==> src/rtl/spi_le_pkg.sv <==
// spi_le_pkg: shared definitions for the latch-enable SPI receiver.
//   state_t     - receiver FSM encoding (ARM / IDLE / SHIFT / LATCH)
//   RX_BITS_W   - width of the frame bit counter and rx_bits output
//   RX_BITS_MAX - saturation value of the bit counter
//   sat_inc()   - saturating increment for the bit counter
package spi_le_pkg;

  typedef enum logic [1:0] {
    ST_ARM   = 2'd0,
    ST_IDLE  = 2'd1,
    ST_SHIFT = 2'd2,
    ST_LATCH = 2'd3
  } state_t;

  localparam int RX_BITS_W = 8;
  localparam logic [RX_BITS_W-1:0] RX_BITS_MAX = 8'd255;

  // Counter increment that sticks at RX_BITS_MAX so long frames still read as "too long".
  function automatic logic [RX_BITS_W-1:0] sat_inc(input logic [RX_BITS_W-1:0] v);
    logic [RX_BITS_W-1:0] r;
    if (v == RX_BITS_MAX) begin
      r = v;
    end else begin
      r = v + 8'd1;
    end
    return r;
  endfunction

endpackage

==> src/rtl/spi_le_sync.sv <==
// spi_le_sync: single-bit multi-flop synchroniser with a configurable reset value.
// Ports:
//   clk - destination clock
//   rst - asynchronous reset, active-high; loads RST_VAL into every stage
//   d   - asynchronous input
//   q   - synchronised output (last stage)
// Parameters: STAGES (>= 2) flop count, RST_VAL reset level of every stage.
module spi_le_sync #(
  parameter int   STAGES  = 2,
  parameter logic RST_VAL = 1'b0
) (
  input  logic clk,
  input  logic rst,
  input  logic d,
  output logic q
);

  logic [STAGES-1:0] ff_r;

  // Shift chain: d enters at bit 0, q is taken from the top bit.
  always_ff @(posedge clk or posedge rst) begin
    if (rst) begin
      ff_r <= {STAGES{RST_VAL}};
    end else begin
      ff_r <= {ff_r[STAGES-2:0], d};
    end
  end

  assign q = ff_r[STAGES-1];

endmodule

==> src/rtl/spi_le_receiver.sv <==
// spi_le_receiver: oversampling serial-to-parallel receiver for the latch-enable
// SPI link (far end of spi_master). mosi is shifted in MSB-first on each sclk
// rising edge while le is low; the le rising edge checks the bit count and
// either publishes the word (rx_valid) or flags it (rx_err).
// Ports:
//   clk, rst           - system clock, asynchronous active-high reset
//   spi_sclk/mosi/le   - serial inputs (CPOL=0, CPHA=0, le active-low window)
//   spi_miso           - readback of the previous valid frame when built with
//                        SPI_LE_RX_MISO_EN, otherwise constant 0
//   rx_data            - last valid frame, held until the next valid frame
//   rx_valid / rx_err  - one-clk pulses for a good / wrong-length frame
//   rx_bits            - bit count of the last completed frame (saturates at 255)
//   busy               - high while a frame is being shifted in
// Optional feature macro: SPI_LE_RX_MISO_EN (builds the miso tx shift register).
module spi_le_receiver
  import spi_le_pkg::*;
#(
  parameter int DATA_W      = 24,
  parameter int SYNC_STAGES = 2
) (
  input  logic              clk,
  input  logic              rst,
  input  logic              spi_sclk,
  input  logic              spi_mosi,
  input  logic              spi_le,
  output logic              spi_miso,
  output logic [DATA_W-1:0] rx_data,
  output logic              rx_valid,
  output logic              rx_err,
  output logic [7:0]        rx_bits,
  output logic              busy
);

  localparam logic [RX_BITS_W-1:0] FRAME_BITS = RX_BITS_W'(DATA_W);
  localparam int                   ARM_W      = $clog2(SYNC_STAGES + 1) + 1;
  localparam logic [ARM_W-1:0]     ARM_TARGET = ARM_W'(SYNC_STAGES);

  logic sclk_s, mosi_s, le_s;
  logic sclk_d_r, le_d_r;
  logic sclk_rise_s, le_rise_s, le_fall_s;

  state_t state_r, state_next_s;

  logic [DATA_W-1:0]    shift_r;
  logic [DATA_W:0]      shift_ext_s;
  logic [RX_BITS_W-1:0] cnt_r;
  logic [ARM_W-1:0]     arm_cnt_r;
  logic                 arm_done_s;
  logic                 shift_en_s;
  logic                 clear_s;
  logic                 latch_s;
  logic                 frame_ok_s;

  logic [DATA_W-1:0]    rx_data_r;
  logic                 rx_valid_r;
  logic                 rx_err_r;
  logic [RX_BITS_W-1:0] rx_bits_r;

  spi_le_sync #(.STAGES(SYNC_STAGES), .RST_VAL(1'b0)) u_sync_sclk (
    .clk (clk), .rst (rst), .d (spi_sclk), .q (sclk_s)
  );

  spi_le_sync #(.STAGES(SYNC_STAGES), .RST_VAL(1'b0)) u_sync_mosi (
    .clk (clk), .rst (rst), .d (spi_mosi), .q (mosi_s)
  );

  spi_le_sync #(.STAGES(SYNC_STAGES), .RST_VAL(1'b1)) u_sync_le (
    .clk (clk), .rst (rst), .d (spi_le), .q (le_s)
  );

  // History flops for edge detection on the synchronised sclk and le.
  always_ff @(posedge clk or posedge rst) begin
    if (rst) begin
      sclk_d_r <= 1'b0;
      le_d_r   <= 1'b1;
    end else begin
      sclk_d_r <= sclk_s;
      le_d_r   <= le_s;
    end
  end

  assign sclk_rise_s = sclk_s & ~sclk_d_r;
  assign le_rise_s   = le_s & ~le_d_r;
  assign le_fall_s   = ~le_s & le_d_r;

  // The le synchroniser comes out of reset holding 1s that never came from the
  // pin. ARM only trusts le=1 once it has been high for SYNC_STAGES+1 cycles,
  // i.e. after the chain has been refilled from the pin, so a frame already in
  // progress at reset release stays rejected until le genuinely returns high.
  assign arm_done_s = le_s & (arm_cnt_r == ARM_TARGET);

  // Consecutive-high counter used only while arming.
  always_ff @(posedge clk or posedge rst) begin
    if (rst) begin
      arm_cnt_r <= '0;
    end else if ((state_r == ST_ARM) && le_s) begin
      if (!arm_done_s) begin
        arm_cnt_r <= arm_cnt_r + ARM_W'(1);
      end else begin
        arm_cnt_r <= arm_cnt_r;
      end
    end else begin
      arm_cnt_r <= '0;
    end
  end

  // FSM state register.
  always_ff @(posedge clk or posedge rst) begin
    if (rst) begin
      state_r <= ST_ARM;
    end else begin
      state_r <= state_next_s;
    end
  end

  // FSM next-state logic.
  always_comb begin
    state_next_s = state_r;
    case (state_r)
      ST_ARM: begin
        if (arm_done_s) begin
          state_next_s = ST_IDLE;
        end else begin
          state_next_s = ST_ARM;
        end
      end
      ST_IDLE: begin
        if (le_fall_s) begin
          state_next_s = ST_SHIFT;
        end else begin
          state_next_s = ST_IDLE;
        end
      end
      ST_SHIFT: begin
        if (le_rise_s) begin
          state_next_s = ST_LATCH;
        end else begin
          state_next_s = ST_SHIFT;
        end
      end
      ST_LATCH: begin
        // A new frame may start immediately after the latch cycle.
        if (le_fall_s) begin
          state_next_s = ST_SHIFT;
        end else begin
          state_next_s = ST_IDLE;
        end
      end
      default: begin
        state_next_s = ST_ARM;
      end
    endcase
  end

  // Datapath strobes decoded from the FSM; an sclk edge coinciding with the
  // le rising edge is dropped.
  always_comb begin
    shift_en_s = 1'b0;
    clear_s    = 1'b0;
    latch_s    = 1'b0;
    frame_ok_s = 1'b0;
    if ((state_r == ST_SHIFT) && sclk_rise_s && !le_rise_s) begin
      shift_en_s = 1'b1;
    end else begin
      shift_en_s = 1'b0;
    end
    if ((state_next_s == ST_SHIFT) && (state_r != ST_SHIFT)) begin
      clear_s = 1'b1;
    end else begin
      clear_s = 1'b0;
    end
    if (state_r == ST_LATCH) begin
      latch_s    = 1'b1;
      frame_ok_s = (cnt_r == FRAME_BITS);
    end else begin
      latch_s    = 1'b0;
      frame_ok_s = 1'b0;
    end
  end

  // Appending mosi and dropping the top bit keeps the newest DATA_W bits,
  // which also covers DATA_W=1 without a zero-width slice.
  assign shift_ext_s = {shift_r, mosi_s};

  // Shift register and bit counter.
  always_ff @(posedge clk or posedge rst) begin
    if (rst) begin
      shift_r <= '0;
      cnt_r   <= '0;
    end else if (clear_s) begin
      shift_r <= '0;
      cnt_r   <= '0;
    end else if (shift_en_s) begin
      shift_r <= shift_ext_s[DATA_W-1:0];
      cnt_r   <= sat_inc(cnt_r);
    end else begin
      shift_r <= shift_r;
      cnt_r   <= cnt_r;
    end
  end

  // Output registers: publish or reject the frame in the LATCH cycle.
  always_ff @(posedge clk or posedge rst) begin
    if (rst) begin
      rx_data_r  <= '0;
      rx_valid_r <= 1'b0;
      rx_err_r   <= 1'b0;
      rx_bits_r  <= '0;
    end else if (latch_s) begin
      rx_bits_r <= cnt_r;
      if (frame_ok_s) begin
        rx_data_r  <= shift_r;
        rx_valid_r <= 1'b1;
        rx_err_r   <= 1'b0;
      end else begin
        rx_data_r  <= rx_data_r;
        rx_valid_r <= 1'b0;
        rx_err_r   <= 1'b1;
      end
    end else begin
      rx_data_r  <= rx_data_r;
      rx_valid_r <= 1'b0;
      rx_err_r   <= 1'b0;
      rx_bits_r  <= rx_bits_r;
    end
  end

  assign rx_data  = rx_data_r;
  assign rx_valid = rx_valid_r;
  assign rx_err   = rx_err_r;
  assign rx_bits  = rx_bits_r;
  assign busy     = (state_r == ST_SHIFT);

`ifdef SPI_LE_RX_MISO_EN
  logic              sclk_fall_s;
  logic [DATA_W-1:0] tx_r;
  logic [DATA_W:0]   tx_ext_s;

  assign sclk_fall_s = ~sclk_s & sclk_d_r;
  assign tx_ext_s    = {tx_r, 1'b0};

  // Readback shifter. On a back-to-back entry from LATCH, load the word that
  // rx_data is taking on this same edge rather than its stale value.
  always_ff @(posedge clk or posedge rst) begin
    if (rst) begin
      tx_r <= '0;
    end else if (clear_s) begin
      if (frame_ok_s) begin
        tx_r <= shift_r;
      end else begin
        tx_r <= rx_data_r;
      end
    end else if ((state_r == ST_SHIFT) && sclk_fall_s) begin
      tx_r <= tx_ext_s[DATA_W-1:0];
    end else begin
      tx_r <= tx_r;
    end
  end

  assign spi_miso = (state_r == ST_SHIFT) ? tx_r[DATA_W-1] : 1'b0;
`else
  assign spi_miso = 1'b0;
`endif

endmodule
==> config.mk <==
export PLATFORM = asap7
export DESIGN_NAME = spi_le_receiver
export DESIGN_NICKNAME = d
export VERILOG_FILES = /design/src/rtl/spi_le_pkg.sv /design/src/rtl/spi_le_sync.sv /design/src/rtl/spi_le_receiver.sv
export SDC_FILE = /design/constraint.sdc
export NUM_CORES = 1
export LEC_CHECK = 0
export BUFFER_PORTS_ARGS = -buffer_cell BUFx2_ASAP7_75t_R
export CAP_MARGIN = 40
export CORE_ASPECT_RATIO = 1.2
export CORE_MARGIN = 3
export CORE_UTILIZATION = 40
export CORNER = BC
export CTS_CLUSTER_DIAMETER = 20
export DETAILED_ROUTE_END_ITERATION = 7
export PLACE_DENSITY = 0.58
export SYNTH_ARGS = -nofsm -noshare
export SYNTH_HDL_FRONTEND = slang
export SYNTH_SLANG_ARGS = --single-unit
==> constraint.sdc <==
# times in ps, capacitances in fF
create_clock -name clk -period 280 [get_ports clk]
set_input_delay 28 -clock clk [delete_from_list [all_inputs] [get_ports clk]]
set_output_delay 28 -clock clk [all_outputs]
set_load 1 [all_outputs]
== After elaboration in Yosys (flattened, before gate mapping) ==
Cells that the tools add are included.

* Reductions and logical operators: 10
* Equality and inequality tests: 10
* Bitwise gates (word level): 7
* Muxes and demuxes: 19
* Add/subtract/negate cells: 2

{| class="wikitable"
|+ Operators with widths
! cell !! number
|-
| $mux 24 || 2
|-
| $mux 8 || 3
|-
| $mux 1 || 10
|-
| $add 8x1->8 const B || 1
|-
| $eq 8x5->1 const B || 1
|-
| $eq 8x8->1 const B || 1
|-
| $eq 2x2->1 const B || 3
|-
| $mux 3 || 2
|-
| $ne 2x2->1 const B || 3
|-
| $pmux 2 s3 || 1
|-
| $and 1x1->1 || 4
|-
| $logic_and 1x1->1 || 4
|-
| $reduce_and 2->1 || 2
|-
| $add 3x1->3 const B || 1
|-
| $eq 3x2->1 const B || 1
|-
| $not 1->1 || 3
|-
| $eq 2x1->1 const B || 1
|-
| $logic_not 2->1 || 1
|-
| $mux 2 || 1
|-
| $reduce_bool 2->1 || 1
|-
| $reduce_or 2->1 || 1
|-
| $logic_not 1->1 || 1
|}

* Word-level logic and storage cells: 61
* Input bits: 5
* Output and inout bits: 36
* Register bits: 79

== Longest topological paths before layout ==
Gate-level depths: netlist of the first run.

* Word-level depth: 9
* Depth in mapped cells: 6
* Gate-level depth less buffers: 5

== Modules after synthesis ==
A second synthesis of the first run with hierarchy kept.

* Cells, all modules: 346
* Area total of the unflattened synthesis: 52.386 um^2

{| class="wikitable"
|+ Modules (own cells, without submodules)
! module !! area each (um^2) !! times used !! sequential area each (um^2) !! cells each
|-
| spi_le_receiver || 49.324 || 1 || 27.673 || 328
|-
| spi_le_sync || 1.021 || 3 || 0.758 || 6
|}

== Least setup slack after synthesis of the first run ==
No wires, ideal clock.

* Path type: register to register
* From: register state_r[1]
* To: register cnt_r[5]
* Arrival time: 172.5 ps
* Setup time: 14.7 ps
* Path slack: 92.8 ps
* Data required time: 265.3 ps
* Cell stages (with the launch flop): 7
* Cells stage by stage: DFFASRHQNx1 -> INVx1 -> NAND2x2 -> INVx2 -> BUFx2 -> AND3x1 -> AO211x2

* Cells in the longest elaborated chain, start to end: 8

{| class="wikitable"
|+ Ends and longest elaborated chain
! item !! line !! text
|-
| start, declared || spi_le_receiver.sv:42 || <nowiki>state_t state_r, state_next_s;</nowiki>
|-
| start signal, assigned || spi_le_receiver.sv:112 || <nowiki>state_r <= state_next_s;</nowiki>
|-
| $eq 2x2->1 / $eq 2x1->1 (equally long branches) || spi_le_receiver.sv:119 || <nowiki>case (state_r)</nowiki>
|-
| $reduce_or 2->1 (no line) || -- ||
|-
| $pmux 2 s3 || spi_le_receiver.sv:119 ||
|-
| $eq 2x2->1 || spi_le_receiver.sv:167 || <nowiki>if ((state_next_s == ST_SHIFT) && (state_r != ST_SHIFT)) begin</nowiki>
|-
| $logic_and 1x1->1 || spi_le_receiver.sv:167 ||
|-
| $mux 1 || spi_le_receiver.sv:167 ||
|-
| $ne 2x2->1 (no line) / $reduce_bool 2->1 (equally long branches) || -- ||
|-
| $reduce_and 2->1 (no line) || -- ||
|-
| end signal, assigned || spi_le_receiver.sv:195 || <nowiki>cnt_r <= sat_inc(cnt_r);</nowiki>
|-
| end signal, assigned || spi_le_receiver.sv:198 || <nowiki>cnt_r <= cnt_r;</nowiki>
|-
| end, declared || spi_le_receiver.sv:46 || <nowiki>logic [RX_BITS_W-1:0] cnt_r;</nowiki>
|}

Several ways; a longest one is shown, not always the timed one.
A chain may end at the register's enable or synchronous reset.

== Final worst setup path of the first run ==
* From: register state_r[0]
* To: register shift_r[21]

* Cells in the longest elaborated chain, start to end: 7

{| class="wikitable"
|+ Ends and longest elaborated chain
! item !! line !! text
|-
| $eq 2x2->1 / $eq 2x1->1 (equally long branches) || spi_le_receiver.sv:119 ||
|-
| $reduce_or 2->1 (no line) || -- ||
|-
| $pmux 2 s3 || spi_le_receiver.sv:119 ||
|-
| $eq 2x2->1 || spi_le_receiver.sv:167 ||
|-
| $logic_and 1x1->1 || spi_le_receiver.sv:167 ||
|-
| $mux 1 || spi_le_receiver.sv:167 ||
|-
| $mux 24 / $reduce_bool 2->1 (equally long branches) || -- ||
|-
| end signal, assigned || spi_le_receiver.sv:194 || <nowiki>shift_r <= shift_ext_s[DATA_W-1:0];</nowiki>
|-
| end signal, assigned || spi_le_receiver.sv:197 || <nowiki>shift_r <= shift_r;</nowiki>
|-
| end, declared || spi_le_receiver.sv:44 || <nowiki>logic [DATA_W-1:0] shift_r;</nowiki>
|}

Several ways; a longest one is shown, not always the timed one.

==> flow_metrics.tcl, run 1 <==
set metrics [dict create \
    dp_hpwl_um 668 \
    cts_setup_buffers 0 \
    io_pins 41 \
    portBuffers 39 \
    clk_latency_ps 48 \
    track_usage_pct 3.68 \
    num_vias 3277 \
    syn_inst 332 \
    skew_ps 3.25 \
    via_per_inst 5.97 \
    p_int_mw 0.676 \
    synthFlopType "DFFASRHQNx1" \
    fillers 703 \
    hold_violations 0 \
    grt_start_max_net_pins 46 \
    drt-wirelength-per-cell_um 1.70 \
    p_sw_share_pct 37.1 \
    dp_slack_ps 25.1 \
    yosysSeqAreaShare_pct 55.2 \
    grt_pass1_wl_mm 1.50 \
    cts_inserted_buffers 9 \
    whs_ps 2.38 \
    slew_headroom_pct 44.1 \
    grt_pass1_vias 3022 \
    synthDistinctLibCells 35 \
    crit_required_ps 319 \
    p_sw_mw 0.398 \
    seq_area_um2 29.9 \
    wl_m2_um 373 \
    nNetsFinal 458 \
    drv_slew 0 \
    clock_sinks 79 \
    drive_above_1_share_pct 28.2 \
    routed-wl-m3_um 468 \
    tns_ps 0 \
    ir_drop_mv 4.76 \
    crit_start "state_r[0]" \
    status "finished, final reports clean" \
    n_antenna_cell 0 \
    multi_input_area_um2 20.0 \
    postSynthAreaPerCell_um2 0.163 \
    route.m4.wl_um 68 \
    worst_pin_slew_ps 179 \
    cp_max_fo 32 \
    syn-cell-area_um2 54.3 \
    ant_nets 0 \
    clockBufferDepth 2 \
    pwr-share-seq_pct 51.8 \
    worstSetupPathType "register to register" \
    leakagePower_nw 28.2 \
    min_period_ps 277 \
    p_per_area_mw_per_mm2 16700 \
    htree_levels 3 \
    drc 0 \
    grt_overflow 0 \
    max_cap_viol_count 0 \
    ys_async_sr_fraction_pct 100 \
    dieArea_um2 312 \
    pwr-share-comb_pct 25.2 \
    cp-end-kind "register" \
    fp.dieH_um 18.8 \
    p_clk_share_pct 23.0 \
    drt_iter0_drc 63 \
    fin_ws_ps 3.42 \
    synth_warnings 1 \
    rsz0062_at_grt "no" \
    start_kind "register" \
    gp_congestion 0.518 \
    wl_um 934 \
    reg2reg_from "state_r[0]" \
    min_period_over_period_pct 98.8 \
    row_count 46 \
    cts_tree "done" \
    synth-seq-cells 79 \
    cts-root-buf "BUFx4" \
    drt_first_pass_iters 4 \
    hp-class "input port to asynchronous set/reset pin" \
    syn2layout_area_growth_pct 18.3 \
    crit_arrival_ps 315 \
    fmax_mhz 3620 \
    rrSetupSlack_ps 3 \
    coreArea_um2 131 \
    path_clk_slew_ps 18 \
    start_util_pct 41.3 \
    setup-violations-final 0 \
    die_x_um 16.6 \
]
-- worst max-delay path, stage by stage (launching register included) --
cell and delay [ps]:
DFFASRHQNx1 74, NAND2x2 35, INVx2 38, NAND2x2 66, AOI211x1 29
-- cells in the final DEF (no fill, tap or decap), types with 6 or more instances in the layout --
cell / synthesis / layout
OA31x2: 6 / 6
OR3x1: 6 / 6
OA21x2: 33 / 33
TIEHIx1: 1 / 79
INVx1: 54 / 53
AOI211x1: 24 / 24
BUFx4: 0 / 9
NAND2x1: 33 / 33
AND3x1: 33 / 33
DFFASRHQNx1: 79 / 79
BUFx2: 13 / 49
-- state kept, by name, summed over array words and instances (netlist names) --
| register | cells |
|---|---|
| rx_data | 24 |
| u_sync_mosi.ff_r | 2 |
| rx_valid | 1 |
| shift_r | 24 |
| arm_cnt_r | 3 |
| le_d_r | 1 |
| rx_err | 1 |
| cnt_r | 8 |
| u_sync_sclk.ff_r | 2 |
| rx_bits | 8 |
| sclk_d_r | 1 |
| state_r | 2 |
| u_sync_le.ff_r | 2 |
-- logic make-up after synthesis --
logic type	share of synthesized area [%]
buffers and inverters	7.87
xor gates and xnor gates	0.295
DFF	55.2
AOI/OAI and AO/OA	19.3
and+or+nand+nor	17.2
other	0.161
-- cell type report --
cell class	instances	area share, %
Tap cell	92	4.18
Clock buffer	10	1.54
Timing Repair Buffer	54	6.54
Sequential cell	79	46.6
Clock inverter	5	0.658
Tie cell	80	5.45
Inverter	56	3.88
Multi-Input combinational cell	173	31.1
-- power by group through the flow --
stage | Combinational (mW) | Clock, mW | Sequential [mW]
after floorplan | 0.249 | 0 | 0.541
after global placement | 0.268 | 0 | 0.567
after detailed placement | 0.271 | 0 | 0.567
after CTS | 0.275 | 0.252 | 0.558
after global routing | 0.289 | 0.266 | 0.564
final | 0.270 | 0.247 | 0.557
-- routing by layer --
metal / share of wire, % / GRT usage [%] / up-vias
M2: 40 / 7.88 / 1839
M1: - / - / 1266
M4: 7.3 / 1.46 / 35
M7: 0 / 0 / -
M6: 0 / 0 / 0
M5: 2.7 / 1.09 / 0
M3: 50 / 7.43 / 137
-- worst paths after layout --
kind	end	depth (start not counted)
min in group clk	u_sync_mosi.ff_r[0]	4
max reg2reg	shift_r[21]	4
max	shift_r[21]	4
min reg2reg	u_sync_le.ff_r[1]	1
min	rx_err	2
max in group asynchronous	rx_data[21]	3
-- what timing repair did --
action / CTS / global route
hold buffers: 9 / 0
hold endpoints to repair: 3 / 0
gates resized for setup: 0 / 0
-- cells in the mapped netlist, types with 2 or more instances --
master | n | share of area, %
AND2x2 | 3 | 0.48
AND3x1 | 33 | 5.3
AND4x1 | 3 | 0.56
AND5x1 | 3 | 0.64
AO211x2 | 2 | 0.86
AOI211x1 | 24 | 7.7
BUFx2 | 13 | 1.7
BUFx3 | 8 | 1.3
DFFASRHQNx1 | 79 | 55
INVx1 | 54 | 4.4
INVx2 | 2 | 0.21
NAND2x1 | 33 | 5.3
NAND2x2 | 2 | 0.54
NOR2x1 | 4 | 0.64
OA211x2 | 4 | 0.86
OA21x2 | 33 | 6.2
OA31x2 | 6 | 2.4
OR3x1 | 6 | 0.97
OR4x1 | 2 | 0.38
OR5x1 | 3 | 0.64
-- stage by stage --
stage | area (um2) | instances | utilization (%) | total power [mW]
after floorplan | 57.7 | 410 | - | 0.790
after CTS | 64.2 | 549 | 48.8 | 1.08
after global placement | 62.1 | 525 | 47.3 | 0.835
after global routing | 64.2 | 549 | 48.8 | 1.12
after detailed placement | 62.1 | 525 | 47.3 | 0.839
final | 64.2 | 549 | 48.8 | 1.07
Power figures use the tool's default switching activity.
==> inputs of run 2 (changes only) <==
CORE_ASPECT_RATIO = 1.25   (was 1.2)
==> flow_metrics.tcl, run 2 (synthesis gave the netlist of run 1 again) <==
set metrics [dict create \
    gp_congestion 0.517 \
    max_cap_viol_count 0 \
    htree_levels 3 \
    hold_violations 0 \
    cp-end-kind "output pin" \
    cp_max_fo 14 \
    drv_slew 0 \
    tns_ps 0 \
    crit_arrival_ps 209 \
    fp.dieH_um 19.0 \
    grt_pass1_vias 3101 \
    start_util_pct 41.3 \
    clk_latency_ps 47 \
    dp_slack_ps 54.4 \
    drt_first_pass_iters 2 \
    worstSetupPathType "register to output pin" \
    coreArea_um2 132 \
    p_sw_share_pct 34.8 \
    final_cell_mix "DFFASRHQNx1, TIEHIx1, INVx1" \
    num_vias 3211 \
    cts_tree "done" \
    crit_required_ps 252 \
    ant_nets 0 \
    row_count 47 \
    leakagePower_nw 28.5 \
    crit_chain "NAND2x2 -> INVx2 -> BUFx2" \
    dieArea_um2 312 \
    setup-violations-final 0 \
    pwr-share-seq_pct 49.9 \
    drt_iter0_drc 78 \
    start_kind "register" \
    worst_pin_slew_ps 101 \
    die_x_um 16.4 \
    nNetsFinal 457 \
    slew_headroom_pct 68.4 \
    clock_sinks 79 \
    io_pins 41 \
    clockBufferDepth 2 \
    cts-root-buf "BUFx4" \
    n_antenna_cell 0 \
    drt-wirelength-per-cell_um 1.70 \
    portBuffers 39 \
    grt_overflow 0 \
    wl_um 934 \
    grt_pass1_wl_mm 1.53 \
    cpPeakStageDelay_ps 74 \
    min_period_ps 237 \
    p_per_area_mw_per_mm2 17300 \
    via_per_inst 5.84 \
    drc 0 \
    status "finished, final reports clean" \
    path_clk_slew_ps 18 \
    ir_drop_mv 4.98 \
    fin_ws_ps 42.5 \
    cts_inserted_buffers 9 \
    cp_slowest_cell "DFFASRHQNx1" \
    p_clk_share_pct 25.5 \
    min_period_over_period_pct 84.8 \
    grt_start_max_net_pins 55 \
    rsz0062_at_grt "no" \
    cts_setup_buffers 0 \
    fmax_mhz 4210 \
    dp_hpwl_um 666 \
    hp-class "input port to register" \
    syn2layout_area_growth_pct 18.9 \
    p_int_mw 0.728 \
    skew_ps 2.78 \
    p_sw_mw 0.388 \
    pwr-share-comb_pct 24.5 \
    drive_above_1_share_pct 28.1 \
    track_usage_pct 3.75 \
]
==> run 2: changes by cell type in the layout (fill, tap and decap cells not counted), sizes merged <==
cell | previous run | this run
BUF | 64 | 66
INV | 61 | 58
==> run 2: final timing paths <==
path | startpoint | to | slack (ps) | cells past startpoint
setup reg to reg | state_r[0] | shift_r[13] | 46 | 4
min in group asynchronous | rst | rx_err | 6 | 3
max in group asynchronous | rst | cnt_r[2] | 194 | 4
hold reg to reg | u_sync_sclk.ff_r[0] | u_sync_sclk.ff_r[1] | 30 | 1
setup / recovery | state_r[0] | busy | 43 | 3
hold / removal | spi_le | u_sync_le.ff_r[0] | 2 | 3
==> run 2: layout make-up <==
| type | count | area, um2 |
|---|---|---|
| inverter | 56 | 2.49 |
| tap | 94 | 2.74 |
| multi-input combinational | 173 | 20.0 |
| clock inverter | 2 | 0.160 |
| clock buffer | 13 | 1.57 |
| sequential | 79 | 29.9 |
| tie | 80 | 3.50 |
| timing repair buffer | 53 | 4.13 |
| fill | 700 | 67.1 |
==> run 2: power groups by stage <==
| stage | registers (mW) | logic (mW) | clock network [mW] |
|---|---|---|---|
| after global routing | 0.565 | 0.294 | 0.302 |
| after detailed placement | 0.567 | 0.274 | 0 |
| after floorplan | 0.541 | 0.249 | 0 |
| after CTS | 0.558 | 0.277 | 0.289 |
| final | 0.557 | 0.274 | 0.285 |
| after global placement | 0.567 | 0.271 | 0 |
==> run 2: worst max-delay path: cells and delay by family, from the launching register on <==
family        cells  cell delay (ps)
flops             1               74
buf+inv           2               50
simple gates      1               35
==> run 2: layer usage <==
layer  GRT usage (%)  routed length (um)
M5             0.993                  22
M2              7.84                 360
M4              1.86                  83
M7                 0                   0
M3              7.53                 467
M6                 0                   0
==> run 2: what timing repair did <==
item                                   in CTS  in global routing
hold buffers                                7                  1
endpoints found under the hold margin      21                  1
resized for setup                           0                  0
setup endpoints to repair                   0                  0
==> run 2: per-stage QoR <==
| step | std cells | hold slack, ps | area (um2) | power, mW | util [%] |
|---|---|---|---|---|---|
| after floorplan | 410 | 18.0 | 57.7 | 0.790 | - |
| after global placement | 527 | 29.2 | 62.2 | 0.838 | 47.3 |
| after detailed placement | 527 | 29.2 | 62.2 | 0.841 | 47.3 |
| after CTS | 549 | 0.805 | 64.4 | 1.13 | 49.0 |
| after global routing | 550 | 0.143 | 64.5 | 1.16 | 49.0 |
| final | 550 | 2.49 | 64.5 | 1.12 | 49.0 |
==> inputs of run 3 (changes only) <==
PLACE_DENSITY = 0.6   (was 0.58)
clock period = 195 ps   (was 280 ps; I/O delays follow)
==> flow_metrics.tcl, run 3 (synthesis gave the netlist of run 1 again) <==
set metrics [dict create \
    cts_inserted_buffers 9 \
    n_antenna_cell 0 \
    ir_drop_mv 7.63 \
    max_cap_viol_count 0 \
    worstReg2RegEnd "cnt_r[5]" \
    ant_nets 0 \
    dieArea_um2 312 \
    seq_area_um2 29.9 \
    dp_hpwl_um 728 \
    crit_required_ps 229 \
    nNetsFinal 479 \
    tns_ps 0 \
    fp.dieH_um 19.0 \
    grt_pass1_vias 3218 \
    dp_slack_ps 12.6 \
    min_period_over_period_pct 96.2 \
    crit_arrival_ps 221 \
    min_period_ps 188 \
    clock_sinks 79 \
    drive_above_1_share_pct 31.2 \
    cp-end-kind "register" \
    place_area_um2 63.8 \
    multi_input_area_um2 20.0 \
    drt_iter0_drc 72 \
    clockBufferDepth 2 \
    gp_congestion 0.517 \
    cts-root-buf "BUFx4" \
    final_cell_area_um2 66.5 \
    syn2layout_area_growth_pct 22.4 \
    fin_ws_ps 7.47 \
    grt_start_max_net_pins 40 \
    drv_slew 0 \
    leakagePower_nw 31.0 \
    fillers 693 \
    htree_levels 3 \
    skew_ps 2.96 \
    grt_overflow 0 \
    reg2reg_depth 4 \
    rrSetupSlack_ps 7 \
    slew_headroom_pct 78.7 \
    coreArea_um2 132 \
    final_cell_mix "DFFASRHQNx1, TIEHIx1, INVx1" \
    reg2reg_from "cnt_r[3]" \
    status "finished, final reports clean" \
    fmax_mhz 5330 \
    track_usage_pct 3.97 \
    worstSetupPathType "register to register" \
    rsz0062_at_grt "no" \
    worst_pin_slew_ps 68.2 \
    clk_latency_ps 47 \
    die_x_um 16.4 \
    num_vias 3396 \
    crit_end "cnt_r[5]" \
    hold_violations 0 \
    via_per_inst 5.95 \
    setup-violations-final 0 \
    cp_max_fo 5 \
    wl_um 990 \
    row_count 47 \
    portBuffers 39 \
    drt_first_pass_iters 2 \
    cts_tree "done" \
    p_per_area_mw_per_mm2 24700 \
    path_clk_slew_ps 17 \
    drt-wirelength-per-cell_um 1.73 \
    io_pins 41 \
    start_kind "register" \
    hp-class "input port to register" \
    start_util_pct 41.3 \
    grt_pass1_wl_mm 1.62 \
    drc 0 \
    crit_start "cnt_r[3]" \
]
[run 3: cell type report]
class,instances,share of cell area (%)
clock buffer,12,2.35
multi-input combinational,173,30.1
sequential,79,45.1
clock inverter,2,0.241
timing repair buffer,75,9.13
inverter,56,3.77
tie,80,5.27
tap,94,4.12
[run 3: per-stage QoR]
stage / total power, mW / cells / utilization (%) / hold slack, ps
2_1_floorplan: 1.13 / 410 / - / 9.53
3_3_place_gp: 1.23 / 545 / 48.5 / 20.8
3_5_place_dp: 1.24 / 545 / 48.5 / 20.7
5_1_grt: 1.71 / 571 / 50.5 / 2.99
4_1_cts: 1.66 / 571 / 50.5 / 3.51
6_report: 1.64 / 571 / 50.5 / 5.63
[run 3: worst min-delay path by stage]
stage	start	endpoint	slack [ps]	depth (start not counted)
floorplan	spi_le	u_sync_le.ff_r[0]	10	0
global placement	spi_sclk	u_sync_sclk.ff_r[0]	21	1
detailed placement	spi_mosi	u_sync_mosi.ff_r[0]	21	1
CTS	spi_mosi	u_sync_mosi.ff_r[0]	4	4
global route	spi_mosi	u_sync_mosi.ff_r[0]	3	4
finish	spi_mosi	u_sync_mosi.ff_r[0]	6	4
[run 3: metal layers]
layer  global-route usage, %  vias to the layer above  wire length (um)
M1                         -                     1307                 -
M2                      8.51                     1931               392
M3                      7.94                      130               496
M4                      1.78                       28                78
M5                      1.07                        0                23
M6                         0                        0                 0
M7                         0                        -                 0
[run 3: critical path, stage by stage, from the launching register on]
cell and delay, ps:
DFFASRHQNx1 60, OR5x1 47, NOR2x1 24, OA31x2 26, AO211x2 16
[run 3: power by group]
part | switching [mW] | leakage, nW | internal, mW
logic | 0.233 | 21.1 | 0.217
clock network | 0.205 | 1.41 | 0.208
registers | 0.130 | 8.50 | 0.652
total | 0.568 | 31.0 | 1.08
[run 3: what timing repair did]
item | CTS | global route
endpoints found under the setup margin | 1 | 1
hold buffers | 11 | 0
setup buffers | 2 | 0
hold endpoints to repair | 21 | 0
resized for setup | 0 | 1
pin swaps | 0 | 0
